This design was run with modified .lib files in place of the original ASAP7 PDK's. Gate delays, capacitances and power were changed (see the excerpt below), so these are not the results of the original ASAP7. The PDK's .lef, .gds and wire RC files are unchanged.

[src/rtl/irq_timer.sv]
// irq_timer: periodic tick generator that raises a level interrupt and
// tracks ticks that are lost while that interrupt is still pending.
//
// Optional feature macro: IRQ_TIMER_OVERRUN_EN
//   defined   -> overrun counter built (saturating, clearable by clr_ovr)
//   undefined -> overrun_cnt tied to 0, clr_ovr ignored
//
// Ports
//   clk          rising-edge clock
//   srst         synchronous active-high reset
//   enable       1 = run, 0 = return to idle
//   period       terminal count P; one tick every P+1 cycles
//   ack          interrupt acknowledge level (rising edge acknowledges)
//   clr_ovr      one-cycle pulse clearing overrun_cnt
//   irq          level interrupt, registered
//   count        current counter value, registered
//   overrun_cnt  ticks lost while irq was pending
module irq_timer #(
    parameter int unsigned WIDTH     = 27,
    parameter int unsigned OVR_WIDTH = 8
) (
    input  logic                 clk,
    input  logic                 srst,
    input  logic                 enable,
    input  logic [WIDTH-1:0]     period,
    input  logic                 ack,
    input  logic                 clr_ovr,
    output logic                 irq,
    output logic [WIDTH-1:0]     count,
    output logic [OVR_WIDTH-1:0] overrun_cnt
);

    localparam logic [1:0] StIdle    = 2'd0;
    localparam logic [1:0] StArmed   = 2'd1;
    localparam logic [1:0] StPending = 2'd2;

    logic [1:0]       state_q, state_d;
    logic [WIDTH-1:0] count_q, count_d;
    logic [WIDTH-1:0] period_q, period_d;
    logic             irq_q, irq_d;
    logic             ack_q;
    logic             ack_rise;
    logic             tick;

    assign ack_rise = ack & ~ack_q;
    // count sits at 0 in idle, so the state guard keeps P=0 from ticking there
    assign tick     = (state_q != StIdle) && (count_q == period_q);

    always_comb begin
        state_d  = state_q;
        count_d  = count_q;
        period_d = period_q;
        if (!enable) begin
            state_d = StIdle;
            count_d = '0;
        end else begin
            case (state_q)
                StIdle: begin
                    state_d  = StArmed;
                    count_d  = '0;
                    period_d = period;
                end
                StArmed, StPending: begin
                    if (tick) begin
                        count_d  = '0;
                        period_d = period;
                    end else begin
                        count_d = count_q + 1'b1;
                    end
                    if (state_q == StArmed) begin
                        if (tick) begin
                            state_d = StPending;
                        end
                    end else if (ack_rise && !tick) begin
                        // a tick coinciding with the ack re-arms the interrupt at once
                        state_d = StArmed;
                    end
                end
                default: begin
                    state_d = StIdle;
                    count_d = '0;
                end
            endcase
        end
        irq_d = (state_d == StPending);
    end

    always_ff @(posedge clk) begin
        if (srst) begin
            state_q  <= StIdle;
            count_q  <= '0;
            period_q <= '0;
            irq_q    <= 1'b0;
            ack_q    <= 1'b0;
        end else begin
            state_q  <= state_d;
            count_q  <= count_d;
            period_q <= period_d;
            irq_q    <= irq_d;
            ack_q    <= ack;
        end
    end

    assign irq   = irq_q;
    assign count = count_q;

`ifdef IRQ_TIMER_OVERRUN_EN
    logic [OVR_WIDTH-1:0] ovr_q, ovr_d;
    logic                 ovr_inc;

    // disable wins over a coincident lost tick
    assign ovr_inc = enable && (state_q == StPending) && tick && !ack_rise;

    always_comb begin
        ovr_d = ovr_q;
        if (clr_ovr) begin
            ovr_d = '0;
        end else if (ovr_inc && (ovr_q != '1)) begin
            ovr_d = ovr_q + 1'b1;
        end
    end

    always_ff @(posedge clk) begin
        if (srst) begin
            ovr_q <= '0;
        end else begin
            ovr_q <= ovr_d;
        end
    end

    assign overrun_cnt = ovr_q;
`else
    logic unused_clr_ovr;
    assign unused_clr_ovr = clr_ovr;
    assign overrun_cnt    = '0;
`endif

endmodule

[config.mk]
export PLATFORM = asap7
export DESIGN_NAME = irq_timer
export DESIGN_NICKNAME = d
export VERILOG_FILES = /design/src/rtl/irq_timer.sv
export SDC_FILE = /design/constraint.sdc
export NUM_CORES = 1
export LEC_CHECK = 0
export BUFFER_PORTS_ARGS = -buffer_cell BUFx2_ASAP7_75t_R
export CAP_MARGIN = 20
export CORE_MARGIN = 0.75
export CORE_UTILIZATION = 53
export CORNER = WC
export CTS_CLUSTER_DIAMETER = 40
export CTS_CLUSTER_SIZE = 10
export DETAILED_ROUTE_END_ITERATION = 6
export PLACE_DENSITY = 0.9
export SETUP_SLACK_MARGIN = 5.0
export SLEW_MARGIN = 5
export SYNTH_ARGS = -nofsm -noshare
export SYNTH_HDL_FRONTEND = slang
export SYNTH_SLANG_ARGS = --single-unit
export WC_NLDM_LIB_FILES = /design/modified/asap7sc7p5t_AO_RVT_SS_nldm_211120.lib /design/modified/asap7sc7p5t_INVBUF_RVT_SS_nldm_220122.lib /design/modified/asap7sc7p5t_OA_RVT_SS_nldm_211120.lib /design/modified/asap7sc7p5t_SIMPLE_RVT_SS_nldm_211120.lib /design/modified/asap7sc7p5t_SEQ_RVT_SS_nldm_220123.lib
[constraint.sdc]
# times in ps, capacitances in fF
create_clock -name clk -period 290 [get_ports clk]
set_clock_uncertainty 15 [all_clocks]
set_input_delay 29 -clock clk [delete_from_list [all_inputs] [get_ports clk]]
set_output_delay 29 -clock clk [all_outputs]
set_load 1 [all_outputs]
[asap7_excerpts/config.mk]
# From asap7/config.mk (excerpt)
# The design's config.mk overrides what is set with ?=.
export DONT_USE_CELLS          = *x1p*_ASAP7* *xp*_ASAP7*
export DONT_USE_CELLS          += SDF* ICG*
export MIN_ROUTING_LAYER       ?= M2
export MIN_CLK_ROUTING_LAYER   ?= M4
export MAX_ROUTING_LAYER       ?= M7
[asap7_excerpts/tech.lef]
# From asap7/lef/asap7_tech_1x_201209.lef (excerpt)
LAYER M2
  TYPE ROUTING ;
  DIRECTION HORIZONTAL ;
  WIDTH 0.018 ;
  PITCH 0.045 0.036 ;
END M2
LAYER M3
  TYPE ROUTING ;
  DIRECTION VERTICAL ;
  PITCH 0.036 ;
  WIDTH 0.018 ;
END M3
LAYER M4
  TYPE ROUTING ;
  DIRECTION HORIZONTAL ;
  PITCH 0.048 ;
  WIDTH 0.024 ;
END M4
LAYER M5
  TYPE ROUTING ;
  DIRECTION VERTICAL ;
  PITCH 0.048 ;
  WIDTH 0.024 ;
END M5
LAYER M6
  TYPE ROUTING ;
  DIRECTION HORIZONTAL ;
  PITCH 0.064 ;
  WIDTH 0.032 ;
END M6
LAYER M7
  TYPE ROUTING ;
  DIRECTION VERTICAL ;
  PITCH 0.064 ;
  WIDTH 0.032 ;
  TYPE ROUTING ;
  DIRECTION VERTICAL ;
END M7
# From asap7/lef/asap7sc7p5t_28_R_1x_220121a.lef (excerpt)
SITE asap7sc7p5t
  CLASS CORE ;
  SIZE 0.054 BY 0.270 ;
END asap7sc7p5t
[asap7_excerpts/setRC.tcl]
# From asap7/setRC.tcl (excerpt)
# kohm/um and fF/um, for estimates until the routed wires are extracted.
set_layer_rc -layer M2 -resistance 4.62311E-02 -capacitance 1.84542E-01
set_layer_rc -layer M3 -resistance 3.63251E-02 -capacitance 1.53955E-01
set_layer_rc -layer M4 -resistance 2.03083E-02 -capacitance 1.89434E-01
set_layer_rc -layer M5 -resistance 1.93005E-02 -capacitance 1.71593E-01
set_layer_rc -layer M6 -resistance 1.18619E-02 -capacitance 1.76146E-01
set_layer_rc -layer M7 -resistance 1.25311E-02 -capacitance 1.47030E-01
set_wire_rc -signal -resistance 3.23151E-02 -capacitance 1.73323E-01
set_wire_rc -clock -resistance 5.13971E-02 -capacitance 1.44549E-01
[asap7_excerpts/modified/cells.lib]
/* modified .lib (not the original values) */
/* An excerpt, not the whole library; the values are the modified ones that the flow read. It holds,
   for a selection of cell families, the type with the most instances after synthesis of the first
   run. It also covers part of the worst setup path after synthesis of the first run. Delay tables
   are given for some arcs of that path, cut to the rows and columns near its slews and loads. Where
   several tables fit an arc's edges, the slowest sets its delay; tables that set no delay on this
   path are left out. The other tables are samples, cut to their first index points. Units and
   nominal conditions, the same in each file, are given once. Everything else is left out. */
/* /design/modified/asap7sc7p5t_AO_RVT_SS_nldm_211120.lib (modified) */
library (asap7sc7p5t_AO_RVT_SS_nldm_211120) {
  delay_model : table_lookup;
  capacitive_load_unit (1,ff);
  leakage_power_unit : "1pW";
  time_unit : "1ps";
  voltage_unit : "1V";
  input_threshold_pct_fall : 50;
  input_threshold_pct_rise : 50;
  nom_voltage : 0.63;
  output_threshold_pct_fall : 50;
  output_threshold_pct_rise : 50;
  slew_lower_threshold_pct_fall : 10;
  slew_lower_threshold_pct_rise : 10;
  slew_upper_threshold_pct_fall : 90;
  slew_upper_threshold_pct_rise : 90;
  lu_table_template (delay_template_7x7_x1) {
    variable_1 : input_net_transition;
    variable_2 : total_output_net_capacitance;
  }
  power_lut_template (power_template_7x7_x1) {
    variable_1 : input_transition_time;
    variable_2 : total_output_net_capacitance;
  }
  cell (AO211x2_ASAP7_75t_R) {
    area : 0.23328;
    leakage_power () {
      value : 2815.44;
    }
    pin (Y) {
      direction : output;
      function : "(A1 * A2) + (B) + (C)";
      timing () {
        related_pin : "A1";
        timing_sense : positive_unate;
        timing_type : combinational;
        cell_rise (delay_template_7x7_x1) {
          index_1 ("5, 10");
          index_2 ("1.44, 2.88, 5.76");
          values ( \
            "25.5767, 29.658, 36.6276", \
            "26.5141, 30.5932, 37.5654" \
          );
        }
      }
      internal_power () {
        related_pin : "C";
        when : "(!A1 * !A2 * !B)";
        rise_power (power_template_7x7_x1) {
          index_1 ("5, 10");
          index_2 ("1.44, 2.88");
          values ( \
            "0.098232, 0.102723", \
            "0.094924, 0.0994792" \
          );
        }
      }
    }
    pin (A1) {
      direction : input;
      capacitance : 0.742319;
    }
    pin (A2) {
      direction : input;
      capacitance : 0.698701;
    }
    pin (B) {
      direction : input;
      capacitance : 0.675842;
    }
    pin (C) {
      direction : input;
      capacitance : 0.710802;
    }
  }
}
/* /design/modified/asap7sc7p5t_INVBUF_RVT_SS_nldm_220122.lib (modified) */
library (asap7sc7p5t_INVBUF_RVT_SS_nldm_211120) {
  lu_table_template (delay_template_7x7_x1) {
    variable_1 : input_net_transition;
    variable_2 : total_output_net_capacitance;
  }
  power_lut_template (power_template_7x7_x1) {
    variable_1 : input_transition_time;
    variable_2 : total_output_net_capacitance;
  }
  cell (BUFx2_ASAP7_75t_R) {
    area : 0.0729;
    leakage_power () {
      value : 3998.11;
    }
    pin (Y) {
      direction : output;
      function : "A";
      internal_power () {
        related_pin : "A";
        rise_power (power_template_7x7_x1) {
          index_1 ("5, 10");
          index_2 ("1.44, 2.88");
          values ( \
            "0.10407, 0.10881", \
            "0.102631, 0.107212" \
          );
        }
      }
    }
    pin (A) {
      direction : input;
      capacitance : 0.36468;
    }
  }
  cell (BUFx6f_ASAP7_75t_R) {
    area : 0.1458;
    pin (Y) {
      direction : output;
      function : "A";
      timing () {
        related_pin : "A";
        timing_sense : positive_unate;
        timing_type : combinational;
        cell_fall (delay_template_7x7_x1) {
          index_1 ("10, 20");
          index_2 ("2.88, 5.76, 11.52");
          values ( \
            "22.5393, 25.4924, 30.4619", \
            "25.6393, 28.6513, 33.6759" \
          );
        }
      }
    }
    pin (A) {
      direction : input;
      capacitance : 0.805853;
    }
  }
  cell (INVx1_ASAP7_75t_R) {
    area : 0.04374;
    leakage_power () {
      value : 1449.67;
    }
    pin (Y) {
      direction : output;
      function : "!A";
      timing () {
        related_pin : "A";
        timing_sense : negative_unate;
        timing_type : combinational;
        cell_rise (delay_template_7x7_x1) {
          index_1 ("5, 10, 20");
          index_2 ("0.72, 1.44");
          values ( \
            "8.94243, 13.161", \
            "10.535, 14.7826", \
            "13.689, 18.0259" \
          );
        }
      }
    }
    pin (A) {
      direction : input;
      capacitance : 0.572978;
    }
  }
}
/* /design/modified/asap7sc7p5t_OA_RVT_SS_nldm_211120.lib (modified) */
library (asap7sc7p5t_OA_RVT_SS_nldm_211120) {
  lu_table_template (delay_template_7x7_x1) {
    variable_1 : input_net_transition;
    variable_2 : total_output_net_capacitance;
  }
  cell (OA211x2_ASAP7_75t_R) {
    area : 0.11664;
    pin (Y) {
      direction : output;
      function : "(A1 * B * C) + (A2 * B * C)";
      timing () {
        related_pin : "B";
        timing_sense : positive_unate;
        timing_type : combinational;
        when : "(A1 * !A2 * C)";
        cell_rise (delay_template_7x7_x1) {
          index_1 ("10, 20, 40");
          index_2 ("1.44, 2.88");
          values ( \
            "36.6357, 42.5711", \
            "39.0404, 44.9697", \
            "43.7573, 49.6683" \
          );
        }
      }
    }
    pin (A1) {
      direction : input;
      capacitance : 0.466094;
    }
    pin (A2) {
      direction : input;
      capacitance : 0.495845;
    }
    pin (B) {
      direction : input;
      capacitance : 0.37589;
    }
    pin (C) {
      direction : input;
      capacitance : 0.386411;
    }
  }
  cell (OAI21x1_ASAP7_75t_R) {
    area : 0.11664;
    leakage_power () {
      value : 2825.63;
    }
    pin (Y) {
      direction : output;
      function : "(!A1 * !A2) + (!B)";
    }
    pin (A1) {
      direction : input;
      capacitance : 1.05909;
    }
    pin (A2) {
      direction : input;
      capacitance : 0.900598;
    }
    pin (B) {
      direction : input;
      capacitance : 1.20259;
    }
  }
}
/* /design/modified/asap7sc7p5t_SIMPLE_RVT_SS_nldm_211120.lib (modified) */
library (asap7sc7p5t_SIMPLE_RVT_SS_nldm_211120) {
  lu_table_template (delay_template_7x7_x1) {
    variable_1 : input_net_transition;
    variable_2 : total_output_net_capacitance;
  }
  cell (AND4x1_ASAP7_75t_R) {
    area : 0.10206;
    leakage_power () {
      value : 1673.91;
    }
    pin (Y) {
      direction : output;
      function : "(A * B * C * D)";
      timing () {
        related_pin : "A";
        timing_sense : positive_unate;
        timing_type : combinational;
        cell_rise (delay_template_7x7_x1) {
          index_1 ("5, 10");
          index_2 ("0.72, 1.44, 2.88");
          values ( \
            "20.7668, 24.2195, 30.0786", \
            "21.3172, 24.7576, 30.573" \
          );
        }
      }
    }
    pin (A) {
      direction : input;
      capacitance : 0.431388;
    }
    pin (B) {
      direction : input;
      capacitance : 0.398534;
    }
    pin (C) {
      direction : input;
      capacitance : 0.395701;
    }
    pin (D) {
      direction : input;
      capacitance : 0.410655;
    }
  }
  cell (NAND2x1_ASAP7_75t_R) {
    area : 0.08748;
    leakage_power () {
      value : 1601.24;
    }
    pin (Y) {
      direction : output;
      function : "(!A) + (!B)";
      timing () {
        related_pin : "B";
        timing_sense : negative_unate;
        timing_type : combinational;
        cell_rise (delay_template_7x7_x1) {
          index_1 ("10, 20");
          index_2 ("0.72, 1.44");
          values ( \
            "9.91238, 13.4284", \
            "12.4591, 15.847" \
          );
        }
      }
    }
    pin (A) {
      direction : input;
      capacitance : 0.721421;
    }
    pin (B) {
      direction : input;
      capacitance : 0.721066;
    }
  }
  cell (NOR2x1_ASAP7_75t_R) {
    area : 0.08748;
    leakage_power () {
      value : 2853.84;
    }
    pin (Y) {
      direction : output;
      function : "(!A * !B)";
      timing () {
        related_pin : "A";
        timing_sense : negative_unate;
        timing_type : combinational;
        cell_rise (delay_template_7x7_x1) {
          index_1 ("5, 10, 20");
          index_2 ("0.72, 1.44, 2.88");
          values ( \
            "11.853, 15.8056, 23.6245", \
            "13.2403, 17.2222, 25.0732", \
            "15.6419, 19.6535, 27.5523" \
          );
        }
      }
    }
    pin (A) {
      direction : input;
      capacitance : 0.949607;
    }
    pin (B) {
      direction : input;
      capacitance : 0.965211;
    }
  }
  cell (OR3x1_ASAP7_75t_R) {
    area : 0.08748;
    leakage_power () {
      value : 2151.11;
    }
    pin (Y) {
      direction : output;
      function : "(A) + (B) + (C)";
      timing () {
        related_pin : "B";
        timing_sense : positive_unate;
        timing_type : combinational;
        cell_fall (delay_template_7x7_x1) {
          index_1 ("20, 40");
          index_2 ("0.72, 1.44");
          values ( \
            "26.9154, 30.1722", \
            "29.4834, 32.7488" \
          );
        }
      }
    }
    pin (A) {
      direction : input;
      capacitance : 0.527212;
    }
    pin (B) {
      direction : input;
      capacitance : 0.490467;
    }
    pin (C) {
      direction : input;
      capacitance : 0.490967;
    }
  }
  cell (TIELOx1_ASAP7_75t_R) {
    area : 0.04374;
    leakage_power () {
      value : 2.98524;
    }
    pin (L) {
      direction : output;
      function : "0";
    }
  }
  cell (XOR2x2_ASAP7_75t_R) {
    area : 0.16038;
    leakage_power () {
      value : 5200.62;
    }
    pin (Y) {
      direction : output;
      function : "(A * !B) + (!A * B)";
      timing () {
        related_pin : "A";
        timing_sense : positive_unate;
        timing_type : combinational;
        when : "!B";
        cell_rise (delay_template_7x7_x1) {
          index_1 ("5, 10, 20");
          index_2 ("1.44, 2.88, 5.76");
          values ( \
            "15.8743, 18.8085, 23.8639", \
            "16.5743, 19.5021, 24.554", \
            "17.7801, 20.7078, 25.7516" \
          );
        }
      }
    }
    pin (A) {
      direction : input;
      capacitance : 0.762529;
    }
    pin (B) {
      direction : input;
      capacitance : 0.81104;
    }
  }
}
/* /design/modified/asap7sc7p5t_SEQ_RVT_SS_nldm_220123.lib (modified) */
library (asap7sc7p5t_SEQ_RVT_SS_nldm_220123) {
  lu_table_template (delay_template_7x7) {
    variable_1 : input_net_transition;
    variable_2 : total_output_net_capacitance;
  }
  power_lut_template (passive_power_template_7x1) {
    variable_1 : input_transition_time;
  }
  cell (DFFHQNx1_ASAP7_75t_R) {
    area : 0.2916;
    leakage_power () {
      value : 7587.26;
    }
    pin (QN) {
      direction : output;
      function : "IQN";
      timing () {
        related_pin : "CLK";
        timing_sense : non_unate;
        timing_type : rising_edge;
        cell_fall (delay_template_7x7) {
          index_1 ("5, 10");
          index_2 ("0.72, 1.44, 2.88");
          values ( \
            "35.1611, 39.3983, 46.068", \
            "36.0857, 40.3207, 46.9971" \
          );
        }
      }
    }
    pin (CLK) {
      direction : input;
      capacitance : 0.393041;
      internal_power () {
        when : "(!D * !QN)";
        fall_power (passive_power_template_7x1) {
          index_1 ("5, 10");
          values ( \
            "0.397146, 0.395295" \
          );
        }
      }
    }
    pin (D) {
      direction : input;
      capacitance : 0.461759;
    }
    ff (IQN,IQNN) {
      clocked_on : "CLK";
      next_state : "!D";
    }
  }
}
Results with the modified .lib:
Cells and area after synthesis of the first run, for the excerpt's cell types
{"cell_type": "INVx1", "n": 84, "area_um2": 3.674}
{"cell_type": "BUFx2", "n": 75, "area_um2": 5.468}
{"cell_type": "DFFHQNx1", "n": 57, "area_um2": 16.621}
{"cell_type": "AO211x2", "n": 54, "area_um2": 12.597}
{"cell_type": "XOR2x2", "n": 28, "area_um2": 4.491}
{"cell_type": "AND4x1", "n": 27, "area_um2": 2.756}
{"cell_type": "NAND2x1", "n": 16, "area_um2": 1.400}
{"cell_type": "OR3x1", "n": 13, "area_um2": 1.137}
{"cell_type": "OAI21x1", "n": 5, "area_um2": 0.583}
{"cell_type": "BUFx6f", "n": 3, "area_um2": 0.437}
{"cell_type": "NOR2x1", "n": 3, "area_um2": 0.262}
{"cell_type": "OA211x2", "n": 2, "area_um2": 0.233}
{"cell_type": "TIELOx1", "n": 1, "area_um2": 0.044}
{"cell_type": "other types (14)", "n": 134, "area_um2": 14.478}
{"cell_type": "total", "n": 502, "area_um2": 64.181}

Slew, load and delay along the worst setup path after synthesis of the first run
Ideal clock, no wire load.
{"block": "synth_path_start", "kind": "register to register", "launch_clock_arrival_ps": 0.0}
{"cell_type": "DFFHQNx1", "pins": "CLK -> QN", "edge_in_out": "rise -> fall", "input_slew_ps": 0.0, "fanout": 1, "load_cap_fF": 0.42, "arc_delay_ps": 32.5, "t_out_ps": 32.5}
{"cell_type": "BUFx3", "pins": "A -> Y", "edge_in_out": "fall -> fall", "input_slew_ps": 13.6, "fanout": 5, "load_cap_fF": 3.52, "arc_delay_ps": 28.8, "t_out_ps": 61.3}
{"cell_type": "OR4x1", "pins": "B -> Y", "edge_in_out": "fall -> fall", "input_slew_ps": 17.2, "fanout": 2, "load_cap_fF": 0.94, "arc_delay_ps": 34.0, "t_out_ps": 95.4}
{"cell_type": "OR5x1", "pins": "E -> Y", "edge_in_out": "fall -> fall", "input_slew_ps": 14.6, "fanout": 3, "load_cap_fF": 1.45, "arc_delay_ps": 47.1, "t_out_ps": 142.5}
{"cell_type": "OR3x1", "pins": "B -> Y", "edge_in_out": "fall -> fall", "input_slew_ps": 20.2, "fanout": 1, "load_cap_fF": 0.80, "arc_delay_ps": 27.3, "t_out_ps": 169.8}
{"cell_type": "BUFx6f", "pins": "A -> Y", "edge_in_out": "fall -> fall", "input_slew_ps": 11.6, "fanout": 7, "load_cap_fF": 4.56, "arc_delay_ps": 24.8, "t_out_ps": 194.6}
{"cell_type": "OR4x1", "pins": "D -> Y", "edge_in_out": "fall -> fall", "input_slew_ps": 13.4, "fanout": 2, "load_cap_fF": 1.11, "arc_delay_ps": 36.6, "t_out_ps": 231.1}
{"cell_type": "NAND2x1", "pins": "B -> Y", "edge_in_out": "fall -> rise", "input_slew_ps": 15.7, "fanout": 1, "load_cap_fF": 0.38, "arc_delay_ps": 9.7, "t_out_ps": 240.8}
{"cell_type": "OA211x2", "pins": "B -> Y", "edge_in_out": "rise -> rise", "input_slew_ps": 13.9, "fanout": 1, "load_cap_fF": 0.42, "arc_delay_ps": 33.4, "t_out_ps": 274.2}
{"cell_type": "BUFx3", "pins": "A -> Y", "edge_in_out": "rise -> rise", "input_slew_ps": 14.2, "fanout": 1, "load_cap_fF": 0.46, "arc_delay_ps": 19.9, "t_out_ps": 294.2}
{"block": "synth_path_end", "t_arrival_ps": 294.2, "required_time_ps": 261.3, "path_slack_ps": -32.9}

Results with the modified .lib:
==> impl_metrics.prom, run 1 <==
# TYPE chip_impl_metric gauge
chip_impl_metric{name="synth_cell_type_count",unit=""} 27
chip_impl_metric{name="number_of_global_route_vias_before_repair",unit=""} 4334
chip_impl_metric{name="max_clock_freq",unit="MHz"} 3440
chip_impl_metric{name="drt-initial-drc-count",unit=""} 123
chip_impl_metric{name="synth-seq-area-share",unit="%"} 25.9
chip_impl_metric{name="post_route_setup_slack",unit="ps"} -0.335
chip_impl_info{name="reg2reg_from",value="count[1]$_SDFF_PP0_"} 1
chip_impl_info{name="clockRootBuffer",value="BUFx4"} 1
chip_impl_metric{name="cp.buffers_inverters",unit=""} 0
chip_impl_metric{name="cts_buffers",unit=""} 9
chip_impl_metric{name="worst_pin_slew",unit="ps"} 87.2
chip_impl_metric{name="maxSlewHeadroom",unit="%"} 72.7
chip_impl_metric{name="ioPinCount",unit=""} 68
chip_impl_metric{name="routed_wire_length_per_instance",unit="µm"} 2.04
chip_impl_metric{name="worst_r2r_path_depth",unit=""} 6
chip_impl_info{name="hp-class",value="input port to register"} 1
chip_impl_metric{name="min_path_cells",unit=""} 4
chip_impl_metric{name="weighted_congestion_at_the_end_of_routability_driven_global_placement",unit=""} 0.557
chip_impl_info{name="ys.flop_type",value="DFFHQNx1"} 1
chip_impl_metric{name="syn-cell-area",unit="µm²"} 64.2
chip_impl_metric{name="fp.dieW",unit="µm"} 12.5
chip_impl_metric{name="critPathRequiredTime",unit="ps"} 345
chip_impl_metric{name="power_leakage",unit="nW"} 1800
chip_impl_metric{name="dp.cells",unit=""} 589
chip_impl_metric{name="via_per_inst",unit=""} 7.14
chip_impl_metric{name="synthToLayoutAreaGrowth",unit="%"} 15.8
chip_impl_metric{name="grt_use_total",unit="%"} 10.5
chip_impl_metric{name="post-layout-total-power",unit="W"} 0.000389
chip_impl_info{name="tritoncts",value="done"} 1
chip_impl_metric{name="num_antenna_cells",unit=""} 0
chip_impl_metric{name="final_layout_size_suffix_gt1_share",unit="%"} 46.6
chip_impl_metric{name="drt_pass1_iterations",unit=""} 4
chip_impl_info{name="critical_path.top_delay_family",value="simple AND/OR/NAND/NOR gates"} 1
chip_impl_metric{name="post-place-ws",unit="ps"} -0.920
chip_impl_metric{name="crit_path_max_fanout",unit=""} 5
chip_impl_metric{name="clkSlewWorstSetupHoldPaths",unit="ps"} 27
chip_impl_info{name="hold_path.startpoint",value="srst"} 1
chip_impl_metric{name="drcViolationCount",unit=""} 0
chip_impl_metric{name="initial_core_util",unit="%"} 54.2
chip_impl_metric{name="core_area",unit="µm²"} 118
chip_impl_metric{name="fillers",unit=""} 503
chip_impl_metric{name="cap_violations",unit=""} 0
chip_impl_metric{name="finalCritPeriodShare",unit="%"} 100
chip_impl_metric{name="io_buffers",unit=""} 58
chip_impl_metric{name="detailed_place_hpwl",unit="µm"} 933
chip_impl_metric{name="worst-endpoint-arrival",unit="ps"} 346
chip_impl_metric{name="yosys_warnings",unit=""} 1
chip_impl_info{name="outcome",value="complete, but fails checks"} 1
chip_impl_metric{name="peakVddDrop",unit="V"} 0.00339
chip_impl_info{name="critical_path.cell_chain",value="XOR2x2 -> OR4x1 -> OR5x1 -> OR3x2 -> AND3x4 -> OA211x2"} 1
chip_impl_metric{name="final_net_count",unit=""} 587
chip_impl_metric{name="clk-insertion-delay-late",unit="ps"} 75
chip_impl_metric{name="total_clock_sinks",unit=""} 57
chip_impl_metric{name="timing_hold_violations_final",unit=""} 0
chip_impl_metric{name="layoutNonFillerInstCount",unit=""} 640
chip_impl_metric{name="grt_max_degree",unit=""} 29
chip_impl_metric{name="core.rowCount",unit=""} 40
chip_impl_metric{name="synthArstFlopShare",unit="%"} 0
chip_impl_info{name="failed_checks",value="setup timing"} 1
chip_impl_metric{name="htreeDepth",unit=""} 3
chip_impl_metric{name="die-height",unit="µm"} 12.5
chip_impl_metric{name="critPathMaxStageDelay",unit="ps"} 53
chip_impl_metric{name="die_area",unit="µm²"} 156
chip_impl_metric{name="finalCriticalPeriod",unit="ps"} 290
chip_impl_metric{name="power_density",unit="nW/µm²"} 5240
chip_impl_info{name="startpoint",value="count[1]$_SDFF_PP0_"} 1
chip_impl_metric{name="grt_pass1_wl",unit="mm"} 2.09
chip_impl_metric{name="report.final.setup_viol",unit=""} 1
chip_impl_metric{name="ys_seq_elements",unit=""} 57
chip_impl_metric{name="final_max_slew_viol_count",unit=""} 0
chip_impl_info{name="crit_type",value="register to register"} 1
chip_impl_info{name="endpoint_kind",value="register"} 1
chip_impl_metric{name="synthesis.area_per_instance",unit="µm²"} 0.128
chip_impl_metric{name="route.vias.total",unit=""} 4567
chip_impl_info{name="highest_delay_cell_along_the_critical_path",value="DFFHQNx1"} 1
chip_impl_metric{name="postRouteAntennaNets",unit=""} 0
chip_impl_metric{name="drt_wl_total",unit="mm"} 1.31
chip_impl_metric{name="clock_path_buffers",unit=""} 2
chip_impl_metric{name="grt_overflow",unit=""} 0
chip_impl_metric{name="layout.core_utilization",unit="%"} 62.8
chip_impl_info{name="rsz0062_at_grt",value="yes"} 1
chip_impl_metric{name="post_synth_inst_count",unit=""} 502
chip_impl_metric{name="critical_path_cell_count",unit=""} 6
chip_impl_info{name="critical_path.startpoint_type",value="register"} 1
cells by family after synthesis:
family                    count (synthesis)  share of synthesized area, %
and+or+nand+nor                         109                          15.9
xor gates and xnor gates                 34                          8.50
DFF                                      57                          25.9
buffers and inverters                   181                          18.2
other                                     1                        0.0682
AOI/OAI and AO/OA                       120                          31.4
worst reg2reg max path, delay by kind of cell, from the launching register on:
kind,cells,stage delay [ps]
DFF,1,53
xor gates and xnor gates,1,23
AOI/OAI and AO/OA,1,49
and+or+nand+nor,4,146
synthesized netlist by cell type, types with 4 or more instances:
library cell	count	share of area, %
AND2x2	10	1.4
AND3x1	20	2.7
AND4x1	27	4.3
AO211x2	54	20
AO32x1	27	4.9
AOI21x1	27	4.9
BUFx2	75	8.5
BUFx3	15	2.0
DFFHQNx1	57	26
INVx1	84	5.7
NAND2x1	16	2.2
OAI21x1	5	0.91
OR2x2	7	0.95
OR3x1	13	1.8
OR4x1	8	1.3
OR5x1	4	0.73
XNOR2x2	6	1.5
XOR2x2	28	7.0
metal layers:
metal | up-vias | track usage [%] | routed length (µm)
M2 | 2406 | 23.7 | 469
M4 | 58 | 2.63 | 133
M1 | 1770 | - | -
M5 | 0 | 2.59 | 39
M6 | 0 | 0 | 0
M7 | - | 0 | 0
M3 | 333 | 22.0 | 666
flip-flops by register name, indices dropped and copies added (netlist names):
signal and count:
count 27, period_q 27, state_q 2, ack_q 1
final timing paths:
| path | endpoint | slack [ps] |
|---|---|---|
| min | period_q[16]$_SDFFE_PP0P_ | 1 |
| max | count[23]$_SDFF_PP0_ | -0.3 |
| max reg2reg | count[23]$_SDFF_PP0_ | -0.3 |
| min reg2reg | count[4]$_SDFF_PP0_ | 41 |
report_power, final:
part | switching (W) | internal (W) | total, W | leakage [nW]
clock network | 0.0000644 | 0.0000654 | 0.000130 | 70.7
logic | 0.0000390 | 0.0000400 | 0.0000804 | 1360
registers | 0.00000931 | 0.000169 | 0.000179 | 365
total | 0.000113 | 0.000275 | 0.000389 | 1800
timing repair:
action / 4_1_cts / 5_1_grt
pin swaps: 13 / 15
setup endpoints to repair: 27 / 38
setup buffers: 2 / 0
hold buffers: 29 / 2
endpoints found under the hold margin: 30 / 2
resized for setup: 10 / 7
gates cloned: 2 / 0
metrics by stage:
stage | hold slack, ps | TNS, ps | cell area [µm²]
after floorplan | 19.5 | -385 | 65.7
after global placement | 40.5 | 0 | 68.8
after detailed placement | 40.6 | -3.23 | 68.8
after CTS | 0.430 | -0.209 | 73.8
after global routing | 0.00235 | -110 | 74.3
final | 1.30 | -0.335 | 74.3
area by class of cell:
type	instances	area, µm²	area share (%)
multi-input combinational	263	36.4	49.0
sequential	57	16.6	22.4
timing repair buffer	132	13.0	17.5
inverter	84	3.67	4.94
tap	80	2.33	3.14
clock buffer	12	1.60	2.16
tie	8	0.350	0.471
clock inverter	4	0.292	0.392
cell usage in the layout (no fill, tap or decap), drive strengths merged:
master / netlist / routed
BUF: 97 / 144
INV: 84 / 88
DFFHQN: 57 / 57
AO211: 54 / 54
XOR2: 28 / 28
AO32: 27 / 27
AOI21: 27 / 27
AND4: 27 / 27
AND3: 20 / 20
NAND2: 16 / 16
OR3: 13 / 13
AND2: 10 / 10
OR4: 8 / 8
TIELO: 1 / 8
OR2: 7 / 7
XNOR2: 6 / 6
OAI21: 5 / 5
OR5: 4 / 4
NOR2: 3 / 3
AO21: 3 / 3
OA211: 2 / 2
OA21: 2 / 2
NOR3: 1 / 1
No activity file was read; power rests on OpenSTA's default activity.
==> inputs of run 2 (changes only) <==
CORE_UTILIZATION = 54   (was 53)
CTS_BUF_LIST = BUFx8_ASAP7_75t_R   (was default)
PLACE_DENSITY = 0.91   (was 0.9)
Results with the modified .lib:
==> run 2 against run 1 <==
Compared with the run above:
- the run still ends with setup timing unresolved
- global-route usage rose by 0.18 points
- die area is 1.6% lower
- utilization is 0.59 points higher
- count of clock-buffer cells in the layout fell by 1
- critical endpoint unchanged
- wire length did not move
==> impl_metrics.prom, run 2 (synthesis results as in run 1) <==
# TYPE chip_impl_metric gauge
chip_impl_metric{name="grt_use_total",unit="%"} 10.7
chip_impl_metric{name="drt-initial-drc-count",unit=""} 75
chip_impl_metric{name="final_layout_size_suffix_gt1_share",unit="%"} 46.1
chip_impl_metric{name="worst_pin_slew",unit="ps"} 98.7
chip_impl_metric{name="postRouteAntennaNets",unit=""} 0
chip_impl_metric{name="peakVddDrop",unit="V"} 0.00375
chip_impl_info{name="highest_delay_cell_along_the_critical_path",value="DFFHQNx1"} 1
chip_impl_metric{name="clock_path_buffers",unit=""} 2
chip_impl_metric{name="final_net_count",unit=""} 587
chip_impl_metric{name="die_area",unit="µm²"} 154
chip_impl_metric{name="clk-insertion-delay-late",unit="ps"} 63
chip_impl_metric{name="grt_overflow",unit=""} 0
chip_impl_metric{name="power_density",unit="nW/µm²"} 5430
chip_impl_metric{name="fin_setup_tns",unit="ps"} -2.35
chip_impl_metric{name="worst_r2r_path_depth",unit=""} 6
chip_impl_metric{name="core.rowCount",unit=""} 40
chip_impl_metric{name="maxSlewHeadroom",unit="%"} 69.2
chip_impl_metric{name="initial_core_util",unit="%"} 54.8
chip_impl_metric{name="io_buffers",unit=""} 58
chip_impl_metric{name="crit_path_max_fanout",unit=""} 6
chip_impl_metric{name="htreeDepth",unit=""} 3
chip_impl_metric{name="core_area",unit="µm²"} 117
chip_impl_info{name="most_common_cell_after_layout_fill_and_taps_aside",value="BUFx2"} 1
chip_impl_metric{name="number_of_global_route_vias_before_repair",unit=""} 4403
chip_impl_metric{name="wl_m2",unit="µm"} 468
chip_impl_metric{name="drt_wl_total",unit="mm"} 1.31
chip_impl_info{name="critical_path.cell_chain",value="XOR2x2 -> OR4x1 -> OR5x1 -> OR3x2 -> AND3x4 -> OA211x2"} 1
chip_impl_metric{name="weighted_congestion_at_the_end_of_routability_driven_global_placement",unit=""} 0.530
chip_impl_metric{name="detailed_place_hpwl",unit="µm"} 934
chip_impl_metric{name="max_clock_freq",unit="MHz"} 3420
chip_impl_info{name="endpoint_kind",value="register"} 1
chip_impl_metric{name="fillers",unit=""} 516
chip_impl_metric{name="drcViolationCount",unit=""} 0
chip_impl_info{name="rsz0062_at_grt",value="yes"} 1
chip_impl_info{name="outcome",value="complete, but fails checks"} 1
chip_impl_metric{name="routed_wire_length_per_instance",unit="µm"} 2.04
chip_impl_metric{name="clkSlewWorstSetupHoldPaths",unit="ps"} 18
chip_impl_metric{name="total_clock_sinks",unit=""} 57
chip_impl_info{name="crit_type",value="register to register"} 1
chip_impl_metric{name="min_path_cells",unit=""} 4
chip_impl_metric{name="post-layout-total-power",unit="W"} 0.000403
chip_impl_metric{name="ioPinCount",unit=""} 68
chip_impl_metric{name="buffers_inserted_during_post_cts_setup_optimization",unit=""} 0
chip_impl_metric{name="finalCritPeriodShare",unit="%"} 101
chip_impl_metric{name="post_route_setup_slack",unit="ps"} -2.08
chip_impl_metric{name="die-height",unit="µm"} 12.4
chip_impl_metric{name="via_per_inst",unit=""} 7.18
chip_impl_metric{name="fp.dieW",unit="µm"} 12.4
chip_impl_metric{name="timing_hold_violations_final",unit=""} 0
chip_impl_info{name="tritoncts",value="done"} 1
chip_impl_metric{name="dr_wl_m3",unit="µm"} 693
chip_impl_metric{name="route.vias.total",unit=""} 4598
chip_impl_metric{name="cap_violations",unit=""} 0
chip_impl_info{name="critical_path.startpoint_type",value="register"} 1
chip_impl_metric{name="m4RoutedLength",unit="µm"} 111
chip_impl_metric{name="critPathRequiredTime",unit="ps"} 333
chip_impl_metric{name="grt_max_degree",unit=""} 29
chip_impl_metric{name="final_max_slew_viol_count",unit=""} 0
chip_impl_info{name="failed_checks",value="setup timing"} 1
chip_impl_metric{name="drt_pass1_iterations",unit=""} 4
chip_impl_metric{name="num_antenna_cells",unit=""} 0
chip_impl_metric{name="cts_buffers",unit=""} 9
chip_impl_metric{name="finalCriticalPeriod",unit="ps"} 292
chip_impl_metric{name="critPathMaxStageDelay",unit="ps"} 50
chip_impl_info{name="clockRootBuffer",value="BUFx8"} 1
chip_impl_metric{name="synthToLayoutAreaGrowth",unit="%"} 15.7
chip_impl_info{name="hp-class",value="input port to register"} 1
chip_impl_metric{name="power_leakage",unit="nW"} 1790
chip_impl_metric{name="worst-endpoint-arrival",unit="ps"} 335
chip_impl_metric{name="report.final.setup_viol",unit=""} 4
chip_impl_metric{name="grt_pass1_wl",unit="mm"} 2.08
chip_impl_info{name="mostFrequentLayoutCells",value="87 x BUFx2, 86 x INVx1, 57 x DFFHQNx1, 54 x AO211x2, 43 x BUFx6f"} 1
==> run 2: cell count changes in the layout (fill, tap and decap cells not counted), sizes merged <==
cell	delta
INV	+1
BUF	-1
==> run 2: metal layers <==
metal,track usage [%],share of wire (%),up-vias
M4,2.26,8.5,52
M7,0,0,-
M5,3.13,2.7,0
M3,23.3,53,329
M1,-,-,1770
M2,22.9,36,2447
M6,0,0,0
==> run 2: layout make-up <==
class	count	area, µm²	area share, %
clock buffers	11	1.92	2.59
repair buffers	132	13.0	17.5
clock inverters	5	0.262	0.353
flip-flops and latches	57	16.6	22.4
multi-input cells	263	36.1	48.6
inverters	84	3.67	4.95
tie cells	8	0.350	0.471
well taps	80	2.33	3.14
==> run 2: metrics by stage <==
step / util (%) / setup WS [ps] / std cells / area [µm²] / hold WS (ps)
final: 63.4 / -2.08 / 640 / 74.3 / 12.8
after global routing: 63.4 / -6.22 / 640 / 74.3 / 13.6
after CTS: 63.3 / -0.512 / 640 / 74.2 / 13.8
after detailed placement: 59.2 / 0.541 / 593 / 69.3 / 41.6
after global placement: 59.2 / 2.41 / 593 / 69.3 / 40.7
after floorplan: - / -27.6 / 509 / 65.7 / 19.5
==> run 2: worst paths after layout <==
| kind | from | to | slack, ps |
|---|---|---|---|
| worst min register to register | count[4]$_SDFF_PP0_ | count[4]$_SDFF_PP0_ | 42 |
| worst min-delay path | srst | period_q[24]$_SDFFE_PP0P_ | 13 |
| worst max register to register | count[11]$_SDFF_PP0_ | count[23]$_SDFF_PP0_ | -2 |
| worst max-delay path | count[11]$_SDFF_PP0_ | count[23]$_SDFF_PP0_ | -2 |
==> run 2: power breakdown <==
group | switching (W) | internal [W]
clock network | 0.0000640 | 0.0000782
registers | 0.00000931 | 0.000171
logic | 0.0000390 | 0.0000403
total | 0.000112 | 0.000289
==> run 2: repair_timing <==
action                                  in CTS  in global routing
gates cloned                                 2                  0
gates resized for setup                      8                  1
endpoints found under the setup margin      21                 54
hold buffers                                29                  0
endpoints found under the hold margin       29                  0
pin swaps                                   21                  9
==> run 2: critical path, delay by kind of cell (launching register included) <==
kind	cells	cell delay [ps]
AOI/OAI and AO/OA	1	47
xor gates and xnor gates	1	22
and+or+nand+nor	4	150
DFF	1	50
